===== src/rtl/nabp_shifter_accumulator_pkg.sv =====
// nabp_shifter_accumulator_pkg: shared widths, states and constants for the LUT and the shifter sequencer
package nabp_shifter_accumulator_pkg;
  localparam int ANGLE_W = 9;
  localparam int ACCU_INT_W = 9;
  localparam int ACCU_FRAC_W = 12;
  localparam int NUM_LINES = 128;
  localparam int LINE_W = 7;
  localparam int ACCU_W = ACCU_INT_W + ACCU_FRAC_W;
  localparam logic [ACCU_W-1:0] ACCU_HALF = ACCU_W'(1) << (ACCU_FRAC_W - 1);
  typedef enum logic [1:0] {IDLE, FETCH, LOAD, RUN} state_e;
endpackage


===== src/rtl/nabp_shifter_line_counter.sv =====
// nabp_shifter_line_counter: per-projection line index with last-line flag
module nabp_shifter_line_counter
  import nabp_shifter_accumulator_pkg::*;
(
  input  logic              clk,
  input  logic              reset,
  input  logic              clr,
  input  logic              inc,
  output logic [LINE_W-1:0] line,
  output logic              last
);
  logic [LINE_W-1:0] line_q, line_d;
  always_comb line_d = clr ? '0 : inc ? line_q + 1'b1 : line_q;
  always_ff @(posedge clk) line_q <= reset ? '0 : line_d;
  assign line = line_q;
  assign last = line_q == LINE_W'(NUM_LINES - 1);
endmodule


===== src/rtl/nabp_shifter_accumulator.sv =====
// nabp_shifter_accumulator: fetches a per-angle slope and streams one rounded shift per line
module nabp_shifter_accumulator
  import nabp_shifter_accumulator_pkg::*;
(
  input  logic                         clk,
  input  logic                         reset,
  input  logic                         start_valid,
  input  logic [ANGLE_W-1:0]           start_angle,
  output logic                         start_ready,
  output logic [ANGLE_W-1:0]           sh_angle,
  input  logic signed [ACCU_W-1:0]     sh_accu_base,
  output logic                         out_valid,
  input  logic                         out_ready,
  output logic signed [ACCU_INT_W-1:0] out_shift,
  output logic [LINE_W-1:0]            out_line,
  output logic                         out_last
);
  state_e state_q, state_d;
  logic [ANGLE_W-1:0] sh_angle_q, sh_angle_d;
  logic [ACCU_W-1:0] base_q, base_d, accu_q, accu_d;
  logic out_valid_q, out_valid_d;
  logic fire, last, clr, inc;
  assign fire = out_valid_q && out_ready;
  always_comb begin
    state_d = state_q;
    sh_angle_d = sh_angle_q;
    base_d = base_q;
    accu_d = accu_q;
    out_valid_d = out_valid_q;
    clr = 1'b0;
    inc = 1'b0;
    case (state_q)
      IDLE: if (start_valid) begin
        sh_angle_d = start_angle;
        state_d = FETCH;
      end
      FETCH: state_d = LOAD;
      LOAD: begin
        base_d = sh_accu_base;
        accu_d = ACCU_HALF;
        clr = 1'b1;
        out_valid_d = 1'b1;
        state_d = RUN;
      end
      RUN: if (fire) begin
        if (last) begin
          out_valid_d = 1'b0;
          state_d = IDLE;
        end else begin
          accu_d = accu_q + base_q;
          inc = 1'b1;
        end
      end
      default: state_d = IDLE;
    endcase
  end
  always_ff @(posedge clk) begin
    if (reset) begin
      state_q <= IDLE;
      sh_angle_q <= '0;
      base_q <= '0;
      accu_q <= '0;
      out_valid_q <= 1'b0;
    end else begin
      state_q <= state_d;
      sh_angle_q <= sh_angle_d;
      base_q <= base_d;
      accu_q <= accu_d;
      out_valid_q <= out_valid_d;
    end
  end
  nabp_shifter_line_counter u_line (
    .clk   (clk),
    .reset (reset),
    .clr   (clr),
    .inc   (inc),
    .line  (out_line),
    .last  (last)
  );
  assign start_ready = state_q == IDLE;
  assign sh_angle = sh_angle_q;
  assign out_valid = out_valid_q;
  assign out_shift = accu_q[ACCU_W-1:ACCU_FRAC_W];
  assign out_last = last && out_valid_q;
endmodule

===== config.mk =====
export PLATFORM = ihp-sg13g2
export DESIGN_NAME = nabp_shifter_accumulator
export DESIGN_NICKNAME = d
export VERILOG_FILES = /design/src/rtl/nabp_shifter_accumulator_pkg.sv /design/src/rtl/nabp_shifter_line_counter.sv /design/src/rtl/nabp_shifter_accumulator.sv
export SDC_FILE = /design/constraint.sdc
export NUM_CORES = 1
export LEC_CHECK = 0
export BUFFER_PORTS_ARGS = -buffer_cell sg13g2_buf_2
export CELL_PAD_IN_SITES_DETAIL_PLACEMENT = 0
export CELL_PAD_IN_SITES_GLOBAL_PLACEMENT = 1
export CORE_MARGIN = 30
export CORE_UTILIZATION = 30
export DETAILED_ROUTE_END_ITERATION = 16
export PLACE_DENSITY = 0.59
export SETUP_SLACK_MARGIN = 0.15
export SLEW_MARGIN = 0
export SYNTH_ARGS = -nofsm -noshare
export SYNTH_HDL_FRONTEND = slang
export SYNTH_SLANG_ARGS = --single-unit

===== constraint.sdc =====
create_clock -name clk -period 1.9 [get_ports clk]
set_clock_uncertainty 0.15 [all_clocks]
set_input_delay 0.19 -clock clk [delete_from_list [all_inputs] [get_ports clk]]
set_output_delay 0.19 -clock clk [all_outputs]
set_load 0.01 [all_outputs]

===== ihp-sg13g2_excerpts/config.mk =====
# Excerpt of ihp-sg13g2/config.mk
# The design's config.mk overrides what is set with ?=.
export DONT_USE_CELLS += \
sg13g2_lgcp_1 \
sg13g2_sighold \
sg13g2_slgcp_1 \
sg13g2_dfrbp_2
export IO_PLACER_V ?= Metal2
export IO_PLACER_H ?= Metal3
export CORE_MARGIN ?= 17.5
export PLACE_DENSITY ?= 0.65
export MIN_ROUTING_LAYER    ?= Metal2
export MAX_ROUTING_LAYER    ?= Metal5

===== ihp-sg13g2_excerpts/tech.lef =====
# Excerpt of ihp-sg13g2/lef/sg13g2_tech.lef
LAYER Metal2
  TYPE ROUTING ;
  DIRECTION VERTICAL ;
  PITCH 0.48 ;
  WIDTH 0.20 ;
END Metal2
LAYER Metal3
  TYPE ROUTING ;
  DIRECTION HORIZONTAL ;
  PITCH 0.42 ;
  WIDTH 0.20 ;
END Metal3
LAYER Metal4
  TYPE ROUTING ;
  DIRECTION VERTICAL ;
  PITCH 0.48 ;
  WIDTH 0.20 ;
END Metal4
LAYER Metal5
  TYPE ROUTING ;
  DIRECTION HORIZONTAL ;
  PITCH 0.42 ;
  WIDTH 0.20 ;
END Metal5
# Excerpt of ihp-sg13g2/lef/sg13g2_stdcell.lef
SITE CoreSite
  CLASS CORE ;
  SIZE 0.48 BY 3.78 ;
END CoreSite

===== ihp-sg13g2_excerpts/setRC.tcl =====
# Excerpt of ihp-sg13g2/setRC.tcl
# Resistance in kohm and capacitance in pF, per um of wire. Final timing uses extracted values instead.
set_layer_rc -layer Metal2 -resistance 2.53519E-03 -capacitance 1.69121E-04
set_layer_rc -layer Metal3 -resistance 1.54329E-03 -capacitance 1.82832E-04
set_layer_rc -layer Metal4 -resistance 6.31424E-04 -capacitance 1.66454E-04
set_layer_rc -layer Metal5 -resistance 6.84051E-04 -capacitance 8.57431E-05
set_wire_rc -signal -resistance 2.07259E-03 -capacitance 1.73072E-04
set_wire_rc -clock -resistance 2.48603E-03 -capacitance 1.44812E-04

===== ihp-sg13g2_excerpts/cells.lib =====
/* Excerpt of the cell library that the flow read, with its values unchanged. Cells: for some kinds
   of gate, the type with the most total area after synthesis (run 1). It also covers part of the
   worst setup path after synthesis (run 1). Delay tables are given for some arcs of that path, cut
   to the rows and columns near its slews and loads. Where several tables fit an arc's edges, the
   slowest sets its delay; tables that set no delay on this path are left out. Further tables are
   examples, with their first few index points only. Other cells, attributes and tables are omitted.
   */
/* ihp-sg13g2/lib/sg13g2_stdcell_typ_1p20V_25C.lib */
library (sg13g2_stdcell_typ_1p20V_25C) {
  delay_model : table_lookup;
  capacitive_load_unit (1,pf);
  leakage_power_unit : "1pW";
  time_unit : "1ns";
  voltage_unit : "1V";
  input_threshold_pct_fall : 50;
  input_threshold_pct_rise : 50;
  nom_temperature : 25;
  nom_voltage : 1.2;
  output_threshold_pct_fall : 50;
  output_threshold_pct_rise : 50;
  slew_lower_threshold_pct_fall : 20;
  slew_lower_threshold_pct_rise : 20;
  slew_upper_threshold_pct_fall : 80;
  slew_upper_threshold_pct_rise : 80;
  operating_conditions (sg13g2_stdcell_typ_1p20V_25C) {
    process : 1;
    temperature : 25;
    voltage : 1.2;
  }
  power_lut_template (POWER_7x7ds1) {
    variable_1 : input_transition_time;
    variable_2 : total_output_net_capacitance;
  }
  lu_table_template (TIMING_DELAY_7x7ds1) {
    variable_1 : input_net_transition;
    variable_2 : total_output_net_capacitance;
  }
  power_lut_template (passive_POWER_7x1ds1) {
    variable_1 : input_transition_time;
  }
  cell (sg13g2_a21oi_1) {
    area : 9.072;
    cell_leakage_power : 114.477;
    pin (Y) {
      direction : "output";
      function : "!((A1*A2)+B1)";
      max_capacitance : 0.3;
    }
    pin (A1) {
      direction : "input";
      capacitance : 0.00301392;
    }
    pin (A2) {
      direction : "input";
      capacitance : 0.00304949;
    }
    pin (B1) {
      direction : "input";
      capacitance : 0.00287829;
    }
  }
  cell (sg13g2_a221oi_1) {
    area : 14.5152;
    pin (Y) {
      direction : "output";
      function : "!((A1*A2)+(B1*B2)+C1)";
      max_capacitance : 0.3;
      timing () {
        related_pin : "B2";
        timing_sense : negative_unate;
        timing_type : combinational;
        when : "(A1 * !A2 * B1 * !C1)";
        cell_rise (TIMING_DELAY_7x7ds1) {
          index_1 ("0.0186, 0.0966");
          index_2 ("0.001, 0.0234, 0.039");
          values ( \
            "0.107336, 0.3069, 0.444153", \
            "0.136267, 0.33759, 0.475176" \
          );
        }
      }
    }
    pin (A1) {
      direction : "input";
      capacitance : 0.00296655;
    }
    pin (A2) {
      direction : "input";
      capacitance : 0.00300247;
    }
    pin (B1) {
      direction : "input";
      capacitance : 0.00292453;
    }
    pin (B2) {
      direction : "input";
      capacitance : 0.00302059;
    }
    pin (C1) {
      direction : "input";
      capacitance : 0.0028559;
    }
  }
  cell (sg13g2_buf_4) {
    area : 14.5152;
    pin (X) {
      direction : "output";
      function : "A";
      max_capacitance : 1.2;
      timing () {
        related_pin : "A";
        timing_sense : positive_unate;
        timing_type : combinational;
        cell_rise (TIMING_DELAY_7x7ds1) {
          index_1 ("0.0966, 0.174");
          index_2 ("0.001, 0.0936");
          values ( \
            "0.112562, 0.189354", \
            "0.142069, 0.221334" \
          );
        }
      }
    }
    pin (A) {
      direction : "input";
      capacitance : 0.00370215;
    }
  }
  cell (sg13g2_dfrbpq_1) {
    area : 48.9888;
    cell_leakage_power : 510.516;
    pin (Q) {
      direction : "output";
      function : "IQ";
      max_capacitance : 0.3;
      timing () {
        related_pin : "CLK";
        timing_sense : non_unate;
        timing_type : rising_edge;
        cell_fall (TIMING_DELAY_7x7ds1) {
          index_1 ("0.0186, 0.0966");
          index_2 ("0.001, 0.0234");
          values ( \
            "0.154285, 0.209118", \
            "0.191894, 0.246853" \
          );
        }
      }
    }
    pin (CLK) {
      direction : "input";
      capacitance : 0.00276968;
      internal_power () {
        rise_power (passive_POWER_7x1ds1) {
          index_1 ("0.0186, 0.0966, 0.174");
          values ( \
            "0.0110468, 0.0106605, 0.0106869" \
          );
        }
      }
    }
    pin (D) {
      direction : "input";
      capacitance : 0.00141962;
    }
    pin (RESET_B) {
      direction : "input";
      capacitance : 0.00508666;
    }
    ff (IQ,IQN) {
      clear : "RESET_B'";
      clocked_on : "CLK";
      next_state : "D";
    }
  }
  cell (sg13g2_nand2_1) {
    area : 7.2576;
    cell_leakage_power : 81.2456;
    pin (Y) {
      direction : "output";
      function : "!(A*B)";
      max_capacitance : 0.3;
      internal_power () {
        related_pin : "B";
        rise_power (POWER_7x7ds1) {
          index_1 ("0.0186, 0.0966, 0.174");
          index_2 ("0.001, 0.0234");
          values ( \
            "0.00191815, 0.00206323", \
            "0.00176814, 0.00192937", \
            "0.00188254, 0.00186873" \
          );
        }
      }
    }
    pin (A) {
      direction : "input";
      capacitance : 0.00288593;
    }
    pin (B) {
      direction : "input";
      capacitance : 0.00297812;
    }
  }
  cell (sg13g2_nand2b_2) {
    area : 14.5152;
    pin (Y) {
      direction : "output";
      function : "!(!A_N*B)";
      max_capacitance : 0.6;
      timing () {
        related_pin : "A_N";
        timing_sense : positive_unate;
        timing_type : combinational;
        cell_fall (TIMING_DELAY_7x7ds1) {
          index_1 ("0.0186, 0.0966");
          index_2 ("0.001, 0.0468");
          values ( \
            "0.0842136, 0.188233", \
            "0.122387, 0.226631" \
          );
        }
      }
    }
    pin (A_N) {
      direction : "input";
      capacitance : 0.00219968;
    }
    pin (B) {
      direction : "input";
      capacitance : 0.00561566;
    }
  }
  cell (sg13g2_nor2_1) {
    area : 7.2576;
    cell_leakage_power : 82.9235;
    pin (Y) {
      direction : "output";
      function : "!(A+B)";
      max_capacitance : 0.3;
    }
    pin (A) {
      direction : "input";
      capacitance : 0.00304068;
    }
    pin (B) {
      direction : "input";
      capacitance : 0.00291906;
    }
  }
  cell (sg13g2_nor2b_1) {
    area : 9.072;
    pin (Y) {
      direction : "output";
      function : "!(A+!B_N)";
      max_capacitance : 0.3;
      timing () {
        related_pin : "A";
        timing_sense : negative_unate;
        timing_type : combinational;
        cell_fall (TIMING_DELAY_7x7ds1) {
          index_1 ("0.0186, 0.0966");
          index_2 ("0.001, 0.0234");
          values ( \
            "0.0218649, 0.0737125", \
            "0.0430792, 0.119788" \
          );
        }
      }
    }
    pin (A) {
      direction : "input";
      capacitance : 0.00292348;
    }
    pin (B_N) {
      direction : "input";
      capacitance : 0.00226593;
    }
  }
  cell (sg13g2_o21ai_1) {
    area : 9.072;
    cell_leakage_power : 126.64;
    pin (Y) {
      direction : "output";
      function : "!((A1+A2)*B1)";
      max_capacitance : 0.3;
      timing () {
        related_pin : "A2";
        timing_sense : negative_unate;
        timing_type : combinational;
        cell_rise (TIMING_DELAY_7x7ds1) {
          index_1 ("0.0186, 0.0966");
          index_2 ("0.001, 0.0234");
          values ( \
            "0.0584838, 0.216364", \
            "0.0878974, 0.251992" \
          );
        }
      }
    }
    pin (A1) {
      direction : "input";
      capacitance : 0.00337155;
    }
    pin (A2) {
      direction : "input";
      capacitance : 0.0033406;
    }
    pin (B1) {
      direction : "input";
      capacitance : 0.00320963;
    }
  }
  cell (sg13g2_xor2_1) {
    area : 14.5152;
    pin (X) {
      direction : "output";
      function : "(A^B)";
      max_capacitance : 0.3;
      timing () {
        related_pin : "B";
        timing_sense : positive_unate;
        timing_type : combinational;
        when : "!A";
        cell_fall (TIMING_DELAY_7x7ds1) {
          index_1 ("0.0186, 0.0966");
          index_2 ("0.001, 0.0234");
          values ( \
            "0.0809645, 0.141876", \
            "0.112178, 0.174534" \
          );
        }
      }
    }
    pin (A) {
      direction : "input";
      capacitance : 0.00574527;
    }
    pin (B) {
      direction : "input";
      capacitance : 0.00513561;
    }
  }
}

Yosys cells after proc, flatten, opt, wreduce, memory -nomap -nowiden
Cells that the tools add are included.
- register bits after elaboration: 61
- output and inout bits: 28
- add/subtract/negate cells: 2
- equal/unequal tests: 8
- muxes and demuxes: 14
- reductions and logical operators: 9
- operators by type and width (kind ; count):
    $mux 21 ; 2
    $pmux 21 s2 ; 1
    $add 21x21->21 ; 1
    $reduce_and 3->1 ; 3
    $ne 2x2->1 const B ; 4
    $pmux 2 s4 ; 1
    $add 7x1->7 const B ; 1
    $eq 7x7->1 const B ; 1
    $mux 1 ; 6
    $mux 2 ; 3
    $eq 2x2->1 const B ; 2
    $eq 2x1->1 const B ; 1
    $logic_and 1x1->1 ; 2
    $logic_not 2->1 ; 1
    $pmux 1 s2 ; 1
    $reduce_and 2->1 ; 1
    $reduce_bool 2->1 ; 1
    $reduce_or 2->1 ; 1

Depth between registers and ports, before layout
Gate-level depths: netlist (run 1).
- depth after elaboration: 4
- mapped depth: 13
- depth with buffers taken out: 11

Modules after synthesis
Synthesis (run 1) repeated with hierarchy kept, for this count alone.
- cell total of the unflattened synthesis: 522
- area, all modules: 7188.0 sq um
- by module, submodules not included (module ; instances ; cells each ; area each (sq um)):
    nabp_shifter_accumulator ; 1 ; 485 ; 6547.5
    nabp_shifter_line_counter ; 1 ; 37 ; 640.5

Worst setup path before layout (run 1)
No wires, ideal clock.
- path kind: register to register
- from: register base_q[4]
- to: register accu_q[15]
- arrival time: 1.568 ns
- data required time: 1.632 ns
- setup slack: 0.064 ns
- stages on the path, launching flop included: 14
- period minus slack after synthesis: 1.836 ns
- cells stage by stage: dfrbpq_1 > buf_8 > or2_1 > a221oi_1 > a221oi_1 > nand2b_2 > a221oi_1 > buf_4 > nor2b_1 > o21ai_1 > a21oi_1 > xor2_1 > o21ai_1 > and3_1
- cells in the longest elaborated chain, start to end: 4
- ends and longest elaborated chain (item ; RTL line ; RTL):
    start: declaration ; nabp_shifter_accumulator.sv:20 ; logic [ACCU_W-1:0] base_q, base_d, accu_q, accu_d;
    start signal: assignment ; nabp_shifter_accumulator.sv:67 ; base_q <= base_d;
    $add 21x21->21 ; nabp_shifter_accumulator.sv:50 ; accu_d = accu_q + base_q;
    $mux 21 ; nabp_shifter_accumulator.sv:46 ; if (last) begin
    $mux 21 ; nabp_shifter_accumulator.sv:45 ; RUN: if (fire) begin
    $pmux 21 s2 ; nabp_shifter_accumulator.sv:32 ; case (state_q)
    end signal: assignment ; nabp_shifter_accumulator.sv:68 ; accu_q <= accu_d;
    end: declaration ; nabp_shifter_accumulator.sv:20 ;
Every way passes these cells. The select of a mux whose other input is x is not followed.
A chain may end at the register's enable or synchronous reset.

Final worst setup path (run 1)
- from: register base_q[4]
- to: register accu_q[20]
Same word-level chain as after synthesis.

Use of the excerpt's cells after synthesis (run 1)
- cells by type (cell type ; count ; area (sq um)):
    dfrbpq_1 ; 61 ; 2988.3
    nand2_1 ; 85 ; 616.9
    a21oi_1 ; 52 ; 471.7
    nor2_1 ; 51 ; 370.1
    o21ai_1 ; 29 ; 263.1
    xor2_1 ; 12 ; 174.2
    a221oi_1 ; 7 ; 101.6
    buf_4 ; 6 ; 87.1
    nor2b_1 ; 7 ; 63.5
    nand2b_2 ; 1 ; 14.5
    types not in the excerpt (24) ; 173 ; 1784.7
    total ; 484 ; 6935.8

Slew, load and delay along the worst setup path after synthesis (run 1)
No wires, ideal clock.
- path kind: register to register
- clock arrival at the launching flip-flop: 0.0000 ns
- arc by arc (cell type ; pins ; edges ; input transition (ns) ; load capacitance (pF) ; arc delay (ns)):
    dfrbpq_1 ; CLK -> Q ; rise -> fall ; 0.0000 ; 0.0084 ; 0.1635
    buf_8 ; A -> X ; fall -> fall ; 0.0358 ; 0.0223 ; 0.0788
    or2_1 ; A -> X ; fall -> fall ; 0.0245 ; 0.0059 ; 0.1092
    a221oi_1 ; B1 -> Y ; fall -> rise ; 0.0372 ; 0.0031 ; 0.1206
    a221oi_1 ; B2 -> Y ; rise -> fall ; 0.1092 ; 0.0050 ; 0.1020
    nand2b_2 ; A_N -> Y ; fall -> fall ; 0.0765 ; 0.0110 ; 0.1353
    a221oi_1 ; B2 -> Y ; fall -> rise ; 0.0695 ; 0.0039 ; 0.1518
    buf_4 ; A -> X ; rise -> rise ; 0.1197 ; 0.0154 ; 0.1334
    nor2b_1 ; A -> Y ; rise -> fall ; 0.0371 ; 0.0060 ; 0.0398
    o21ai_1 ; A2 -> Y ; fall -> rise ; 0.0336 ; 0.0082 ; 0.1153
    a21oi_1 ; A2 -> Y ; rise -> fall ; 0.1193 ; 0.0050 ; 0.0974
    xor2_1 ; B -> X ; fall -> fall ; 0.0602 ; 0.0059 ; 0.1112
    o21ai_1 ; A2 -> Y ; fall -> rise ; 0.0637 ; 0.0026 ; 0.0869
    and3_1 ; C -> X ; rise -> rise ; 0.0689 ; 0.0014 ; 0.1231
- arrival time: 1.5682 ns
- data required time: 1.6320 ns
- setup slack: 0.0639 ns

==> flow_summary.yaml, run 1 <==
timing:
  worst_hold_slack_ns: 0.0409
  post-route-period-util: 1.03
  worstMarginPinSlew_ns: 0.413
  fanout_violations: 1
  fin_ws_ns: -0.0524
  period_needed_ns: 1.95
  fin_tns_setup_ns: -0.102
  fmaxAchievable_mhz: 512
  maxSlewViolCount: 0
  slew_headroom: 0.835
  setup_viol: 5
  hold_viol: 0
  rsz0062_at_grt: "yes"
place:
  place_inst: 621
  placed_cell_area_um2: 7900
  port_buffers: 61
  gp_congestion: 0.526
  dpl_worst_slack_ns: -0.0767
  hpwlAfterDp_mm: 12.0
power_and_ir_drop:
  power_density_nw_per_um2: 412
  power_mw: 3.93
  p_leak_nw: 885
  peakVddDrop_uv: 3500
cts:
  cts_sinks: 61
  cts_tree: "done"
  htree_levels: 4
  clock_path_buffers: 2
  cts-buffers-inserted: 17
  clkLatencyLatePin_ns: 0.30
  path_clk_slew_ns: 0.03
  cts_root_buf: "buf_8"
setup_path:
  crit_path_end_kind: "register"
  crit_top_cell: "a221oi_1"
  path_max_fanout: 5
  crit_type: "register to register"
  cp_slowest_cell: "dfrbpq_2"
  start_kind: "register"
  max_stage_delay_ns: 0.20
  worst_path_dominant_cell_family: "compound AO/OA/AOI/OAI gates"
  path_cells: "or2_1 > a221oi_1 > a221oi_1 > nand2b_2 > a221oi_1 > buf_2 > o21ai_1 > nand3_1 > buf_2 > a21o_1 > nand4_1 > mux2_1 > a21oi_2"
  cp.depth: 13
  r2r_cells: 13
  arrival_ns: 1.98
  critPathRequiredTime_ns: 1.93
  cp_num_buf_inv: 2
layout:
  fin_cells: 707
  drive_gt1_frac: 0.164
  antenna_cells: 0
  final_area_um2: 9530
  area_growth_pct: 37.4
  final_util: 0.416
  nets: 728
grt:
  grt_pass1_vias: 3806
  grt_overflow: 0
  top_usage_layer: "Metal2"
  grt_pass1_wl_mm: 24.7
  use_metal4: 0
  track_usage: 0.0484
  metal3_usage: 0.0826
  grt_max_degree: 17
  antenna_found_initial: 0
  use_metal2: 0.114
outcome:
  violations: "max-fanout violations, negative setup slack"
  status: "finished, violations left"
detailed_routing:
  metal3_length_mm: 7.19
  vias: 3666
  antenna_left: 0
  routed_wl_mm: 15.7
  metal2_length_mm: 8.47
  remaining_drc_errors: 0
  first_pass_iters: 4
  drtIter0Drc: 172
  wl_metal4_um: 84
  vias_per_cell: 5.19
  routedWlPerCell_um: 22.3
floorplan:
  tapCellCount: 0
  dieArea_um2: 45000
  core_um2: 22900
  die_h_um: 212
  rows: 40
  ioPinCount: 62
  initial_core_util: 0.302
  die_width_um: 212
yosys:
  syn_area_um2: 6940
  synthTopCellsByArea: "dfrbpq_1 43%, nand2_1 8.9%, a21oi_1 6.8%, nor2_1 5.3%, o21ai_1 3.8%"
  synth_ff_type: "dfrbpq_1"
  synth_top_area_cell: "dfrbpq_1"
  synth_top_area_share: 0.431
  synth_cells: 484
  synth_cell_type_count: 34
  synth-seq-area-share: 0.431
  synth_area_per_cell_um2: 14.3
  ys_warn_count: 1
  yosys_register_bits: 61
worst_hold_path:
  hold_class: "input port to register"
  hold_depth: 4
flow_run:
  max_cap_viol_count: 0
[flip-flops by register name, summed over array words and instances, names as in the netlist]
register,count
accu_q,21
base_q,21
sh_angle,9
u_line.line,7
state_q,2
out_valid,1
[repair_timing]
item	in CTS	in global routing
setup buffers	15	4
endpoints found under the hold margin	31	0
setup endpoints to repair	13	21
hold buffers	35	0
pin swaps	20	13
resized for setup	13	13
[cells in the mapped netlist (5+ instances only)]
cell type  number
nor2b_1         7
nand4_1         5
or2_1           7
a22oi_1        17
and2_1         17
a221oi_1        7
nor3_1         15
buf_1          27
xor2_1         12
buf_8           7
a21o_1         14
o21ai_1        29
nand2_1        85
nand3_1        14
inv_1          12
buf_4           6
a21oi_1        52
dfrbpq_1       61
nor2_1         51
xnor2_1        11
[final timing paths]
check	start	to	slack, ns
max	base_q[4]	accu_q[20]	-0.05
min	out_ready	out_valid	0.04
max reg2reg	base_q[4]	accu_q[20]	-0.05
min reg2reg	u_line.line[6]	u_line.line[6]	0.15
[power breakdown]
group,switching (mW),internal (mW)
clock,0.514,1.33
combinational,0.134,0.122
sequential,0.0274,1.80
total,0.675,3.25
[per-layer routing]
layer | vias to the layer above | part of all wire
Metal5 | - | 0
Metal3 | 34 | 0.46
Metal2 | 1575 | 0.54
Metal4 | 0 | 0.0053
Metal1 | 2057 | -
[worst register-to-register path, stage by stage, from the launching register on]
cell and delay, ns:
dfrbpq_2 0.20, or2_1 0.12, a221oi_1 0.13, a221oi_1 0.11
nand2b_2 0.13, a221oi_1 0.18, buf_2 0.15, o21ai_1 0.07
nand3_1 0.07, buf_2 0.10, a21o_1 0.10, nand4_1 0.10
mux2_1 0.17, a21oi_2 0.05
[final cells by class]
type | count | area [um^2]
clock buffer | 29 | 836
clock inverter | 3 | 16.3
fill | 1469 | 13400
inverter | 12 | 65.3
multi-input combinational | 366 | 3440
sequential | 61 | 3010
tie | 61 | 443
timing repair buffer | 175 | 1730
[placed cells by master (no fill, tap or decap), types with 4 or more instances in the layout]
cell type,synthesis,final
nand4_1,5,5
nand2_1,85,84
xor2_1,12,12
and2_1,17,15
a21oi_1,52,50
buf_1,27,84
dfrbpq_2,0,10
a21o_1,14,14
dfrbpq_1,61,51
xnor2_1,11,11
nor2b_2,0,4
tiehi,1,61
buf_2,4,67
nor2_1,51,48
buf_16,0,16
dlygate4sd3_1,0,35
nor3_1,15,15
nand3_1,14,14
a221oi_1,7,7
or2_1,7,7
inv_1,12,15
nor2_2,3,6
a22oi_1,17,17
o21ai_1,29,29
[kinds of logic after synthesis]
| kind of cell | after synthesis | share of synthesized area |
|---|---|---|
| flops | 61 | 0.431 |
| compound gates | 120 | 0.175 |
| xor+xnor | 23 | 0.0481 |
| other cells | 1 | 0.00105 |
| mux | 1 | 0.00262 |
| buf+inv | 56 | 0.0793 |
| simple gates | 222 | 0.263 |
Note: power is estimated with default switching activity, not from simulation.
==> run 2: changes to the inputs <==
Settings changed: SETUP_SLACK_MARGIN 0.15 to not set.
==> run 2 against run 1 <==
- the flow still finishes with violations (max-fanout violations, negative setup slack)
- non-clock buffer count decreased by 9
- via count increased by 1.4%
- clock-buffer cell count decreased by 12
- setup slack got worse by 0.050 ns
- register-to-register slack got worse by 0.05 ns
- highest routed layer unchanged
- die area unchanged
- largest cell class unchanged
==> flow_summary.yaml, run 2 (synthesized netlist as in run 1, its figures left out) <==
timing:
  fanout_violations: 1
  period_needed_ns: 2.00
  post-route-period-util: 1.05
  maxSlewViolCount: 0
  slew_headroom: 0.869
  worstMarginPinSlew_ns: 0.328
  worst_hold_slack_ns: 0.0331
  hold_viol: 0
  rsz0062_at_grt: "yes"
  fmaxAchievable_mhz: 499
  setup_viol: 6
  fin_ws_ns: -0.102
detailed_routing:
  vias_per_cell: 5.42
  vias: 3719
  drtIter0Drc: 148
  routed_wl_mm: 15.6
  first_pass_iters: 6
  remaining_drc_errors: 0
  wl_metal4_um: 346
  metal2_length_mm: 8.08
  antenna_left: 0
  metal3_length_mm: 7.21
  routedWlPerCell_um: 22.8
setup_path:
  r2r_cells: 12
  cp_num_buf_inv: 1
  crit_path_end_kind: "register"
  path_max_fanout: 5
  crit_top_cell: "a221oi_1"
  arrival_ns: 2.02
  start_kind: "register"
  worst_path_dominant_cell_family: "compound AO/OA/AOI/OAI gates"
  critPathRequiredTime_ns: 1.92
  reg2reg_from: "base_q[4]"
  cp.depth: 12
  cp_slowest_cell: "dfrbpq_2"
  crit_type: "register to register"
  path_cells: "or2_1 > a221oi_1 > a221oi_1 > nand2b_2 > a221oi_1 > buf_2 > a21oi_1 > nor2_2 > a21o_1 > nand4_1 > mux2_1 > a21oi_1"
  cp-startpoint: "base_q[4]"
  max_stage_delay_ns: 0.20
power_and_ir_drop:
  power_density_nw_per_um2: 410
  peakVddDrop_uv: 7080
  p_leak_nw: 897
cts:
  cts_sinks: 61
  cts_tree: "done"
  path_clk_slew_ns: 0.03
  htree_levels: 4
  cts-buffers-inserted: 17
  clkLatencyLatePin_ns: 0.30
  clock_path_buffers: 2
  cts_root_buf: "buf_8"
place:
  dpl_worst_slack_ns: -0.137
  placed_cell_area_um2: 7930
  gp_congestion: 0.522
  port_buffers: 61
  hpwlAfterDp_mm: 12.2
floorplan:
  rows: 40
  ioPinCount: 62
  die_width_um: 212
  die_h_um: 212
  tapCellCount: 0
  core_um2: 22900
  dieArea_um2: 45000
  initial_core_util: 0.302
layout:
  final_common_cell: "nand2_1"
  final_area_um2: 9320
  nets: 719
  final_cell_mix: "85 x nand2_1, 66 x buf_2, 66 x buf_1, 61 x tiehi, 52 x dfrbpq_1"
  antenna_cells: 0
  area_growth_pct: 34.4
  drive_gt1_frac: 0.156
grt:
  grt_max_degree: 17
  grt_overflow: 0
  grt_pass1_vias: 3916
  antenna_found_initial: 0
  grt_pass1_wl_mm: 24.7
  track_usage: 0.0484
worst_hold_path:
  hold_depth: 4
  min_from: "out_ready"
  hold_class: "input port to register"
outcome:
  violations: "max-fanout violations, negative setup slack"
  status: "finished, violations left"
flow_run:
  max_cap_viol_count: 0
[run 2: cell types whose count changed in the layout (fill, tap and decap cells not counted), moves of 2 or more]
cell,before,now
buf_1,84,66
and2_1,15,17
dlygate4sd3_1,35,32
nor2b_2,4,1
nor2b_1,3,6
nor2_2,6,4
and2_2,2,0
buf_4,0,2
nor2_1,48,50
[run 2: worst min-delay path, delay by kind of cell]
family	cells	cell delay (ns)
buffers and inverters	1	0.07
AOI/OAI and AO/OA	1	0.06
and+or+nand+nor	2	0.09
[run 2: area by class of cell]
cell class                      count  area (um^2)
Fill cell                        1483        13600
Sequential cell                    61         3000
Inverter                           12         65.3
Clock inverter                      3         16.3
Clock buffer                       17          749
Timing Repair Buffer              166         1630
Multi-Input combinational cell    366         3410
Tie cell                           61          443
[run 2: path summary, 6_finish.rpt]
kind / slack [ns] / endpoint
max reg2reg: -0.10 / accu_q[20]
min reg2reg: 0.14 / u_line.line[6]
max: -0.10 / accu_q[20]
min: 0.03 / out_valid
[run 2: power breakdown]
group          total, mW  switching [mW]  internal, mW
clock               1.75           0.486          1.26
sequential          1.82          0.0285          1.80
combinational      0.247           0.131         0.116
total               3.82           0.645          3.17
[run 2: routing by layer]
metal / global-route usage / vias to the layer above / share of wire
Metal5: 0 / - / 0
Metal4: 0 / 0 / 0.022
Metal3: 0.0824 / 71 / 0.46
Metal2: 0.114 / 1626 / 0.52
Metal1: - / 2022 / -
[run 2: through the flow]
step / utilization / std cells / TNS (ns) / power [mW]
floorplan: - / 544 / 0 / 1.97
global placement: 0.346 / 626 / -0.193 / 2.04
detailed placement: 0.346 / 626 / -0.473 / 2.04
CTS: 0.404 / 683 / -0.160 / 3.86
global route: 0.406 / 686 / -1.35 / 3.95
finish: 0.406 / 686 / -0.426 / 3.82
[run 2: what timing repair did]
item | 4_1_cts | 5_1_grt
hold buffers | 32 | 0
setup buffers | 5 | 3
setup endpoints to repair | 8 | 10
pin swaps | 15 | 17
endpoints found under the hold margin | 33 | 0
gates resized for setup | 7 | 9
==> run 3: changes to the inputs <==
Settings changed: SKIP_CTS_REPAIR_TIMING set to 1.
==> run 3 against run 2 <==
- cell area up 0.27%
- first-iteration DRC count down 17%
- sequential share of layout area down 0.15 points
- setup slack better by 0.0058 ns
- sequential power about the same
- critical path type unchanged
- flip-flop and latch count unchanged
- the run still ends with max-fanout violations, negative setup slack unresolved
- clock power about the same
- worst hold slack better by 0.0015 ns
- critical path depth up 1
- core utilization up 0.11 points
- critical endpoint unchanged
- clock-buffer cell count unchanged
==> flow_summary.yaml, run 3 (synthesized netlist as in run 1, its figures left out) <==
timing:
  fin_ws_ns: -0.0965
  fmaxAchievable_mhz: 501
  post-route-period-util: 1.05
  setup_viol: 5
  slew_headroom: 0.871
  rsz0062_at_grt: "yes"
  fin_tns_setup_ns: -0.348
  period_needed_ns: 2.00
  maxSlewViolCount: 0
  worst_hold_slack_ns: 0.0346
  worstMarginPinSlew_ns: 0.323
  fanout_violations: 1
  hold_viol: 0
detailed_routing:
  metal2_length_mm: 8.09
  routedWlPerCell_um: 22.6
  remaining_drc_errors: 0
  top_layer_used: "Metal4"
  routed_wl_mm: 15.6
  drtIter0Drc: 123
  vias_per_cell: 5.38
  vias: 3709
  antenna_left: 0
  first_pass_iters: 4
  metal3_length_mm: 7.20
  wl_metal4_um: 302
floorplan:
  ioPinCount: 62
  die_h_um: 212
  core_um2: 22900
  initial_core_util: 0.302
  rows: 40
  die_width_um: 212
  dieArea_um2: 45000
  tapCellCount: 0
power_and_ir_drop:
  power_density_nw_per_um2: 409
  peakVddDrop_uv: 7440
  p_comb_frac: 0.065
  p_seq_frac: 0.477
  p_leak_nw: 897
  switchingPower_mw: 0.646
  clockPowerShare: 0.458
  power.share.switching: 0.169
  power_mw: 3.82
  p_int_mw: 3.17
place:
  hpwlAfterDp_mm: 12.2
  place_inst: 626
  gp_congestion: 0.522
  placed_cell_area_um2: 7930
  dpl_worst_slack_ns: -0.137
  port_buffers: 61
cts:
  clkLatencyLatePin_ns: 0.30
  clock_path_buffers: 2
  cts_sinks: 61
  htree_levels: 4
  cts_root_buf: "buf_8"
  cts-buffers-inserted: 17
  path_clk_slew_ns: 0.03
  cts_tree: "done"
layout:
  final_util: 0.408
  ff_latch_area_um2: 3000
  multi_input_area_um2: 3410
  area_growth_pct: 34.8
  final_common_cell: "nand2_1"
  antenna_cells: 0
  fill_cells: 1474
  nets: 722
  final_area_um2: 9350
  fin_cells: 689
  final_cell_mix: "85 x nand2_1, 70 x buf_1, 65 x buf_2, 61 x tiehi, 55 x dfrbpq_1"
  drive_gt1_frac: 0.151
worst_hold_path:
  hold_class: "input port to register"
setup_path:
  max_stage_delay_ns: 0.20
  critPathRequiredTime_ns: 1.92
  path_cells: "or2_1 > a221oi_1 > a221oi_1 > nand2b_2 > a221oi_1 > buf_2 > o21ai_1 > nand3_1 > buf_1 > a21o_1 > nand4_1 > mux2_1 > a21oi_1"
  crit_path_end_kind: "register"
  crit_top_cell: "a221oi_1"
  start_kind: "register"
  cp_slowest_cell: "dfrbpq_2"
  arrival_ns: 2.02
  path_max_fanout: 6
  crit_type: "register to register"
flow_run:
  max_cap_viol_count: 0
grt:
  grt_pass1_vias: 3757
  grt_pass1_wl_mm: 24.0
  track_usage: 0.0473
  grt_max_degree: 17
  grt_overflow: 0
  antenna_found_initial: 0
outcome:
  violations: "max-fanout violations, negative setup slack"
  status: "finished, violations left"
[run 3: cell types whose count changed in the layout (fill, tap and decap cells not counted), sizes merged]
cell / change
buf: +3
[run 3: area by class of cell]
cell class	instances	area share
Inverter	12	0.00718
Clock inverter	3	0.00175
Multi-Input combinational cell	366	0.365
Clock buffer	17	0.0802
Tie cell	61	0.0474
Timing Repair Buffer	169	0.177
Sequential cell	61	0.321
[run 3: final timing paths]
kind             startpoint             end  slack [ns]  cells after the start
max               base_q[4]      accu_q[20]        -0.1                     13
min reg2reg  u_line.line[6]  u_line.line[6]        0.14                      2
min               out_ready       out_valid        0.03                      4
max reg2reg       base_q[4]      accu_q[20]        -0.1                     13
[run 3: worst max-delay path: cells and delay by family (launching register included)]
family                 cells  cell delay (ns)
AO/OA/AOI/OAI              6             0.68
buffers and inverters      2             0.25
flip-flops                 1             0.20
multiplexers               1             0.15
AND/OR/NAND/NOR            4             0.46
[run 3: metal layers]
layer	global-route usage	up-vias
Metal1	-	2026
Metal2	0.111	1623
Metal3	0.0813	60
Metal4	0	0
Metal5	0	-
[run 3: power by group through the flow]
stage	clock, mW	combinational (mW)	sequential [mW]
floorplan	0	0.141	1.83
global placement	0	0.206	1.84
detailed placement	0	0.208	1.84
CTS	1.79	0.209	1.82
global route	1.84	0.282	1.83
finish	1.75	0.249	1.82
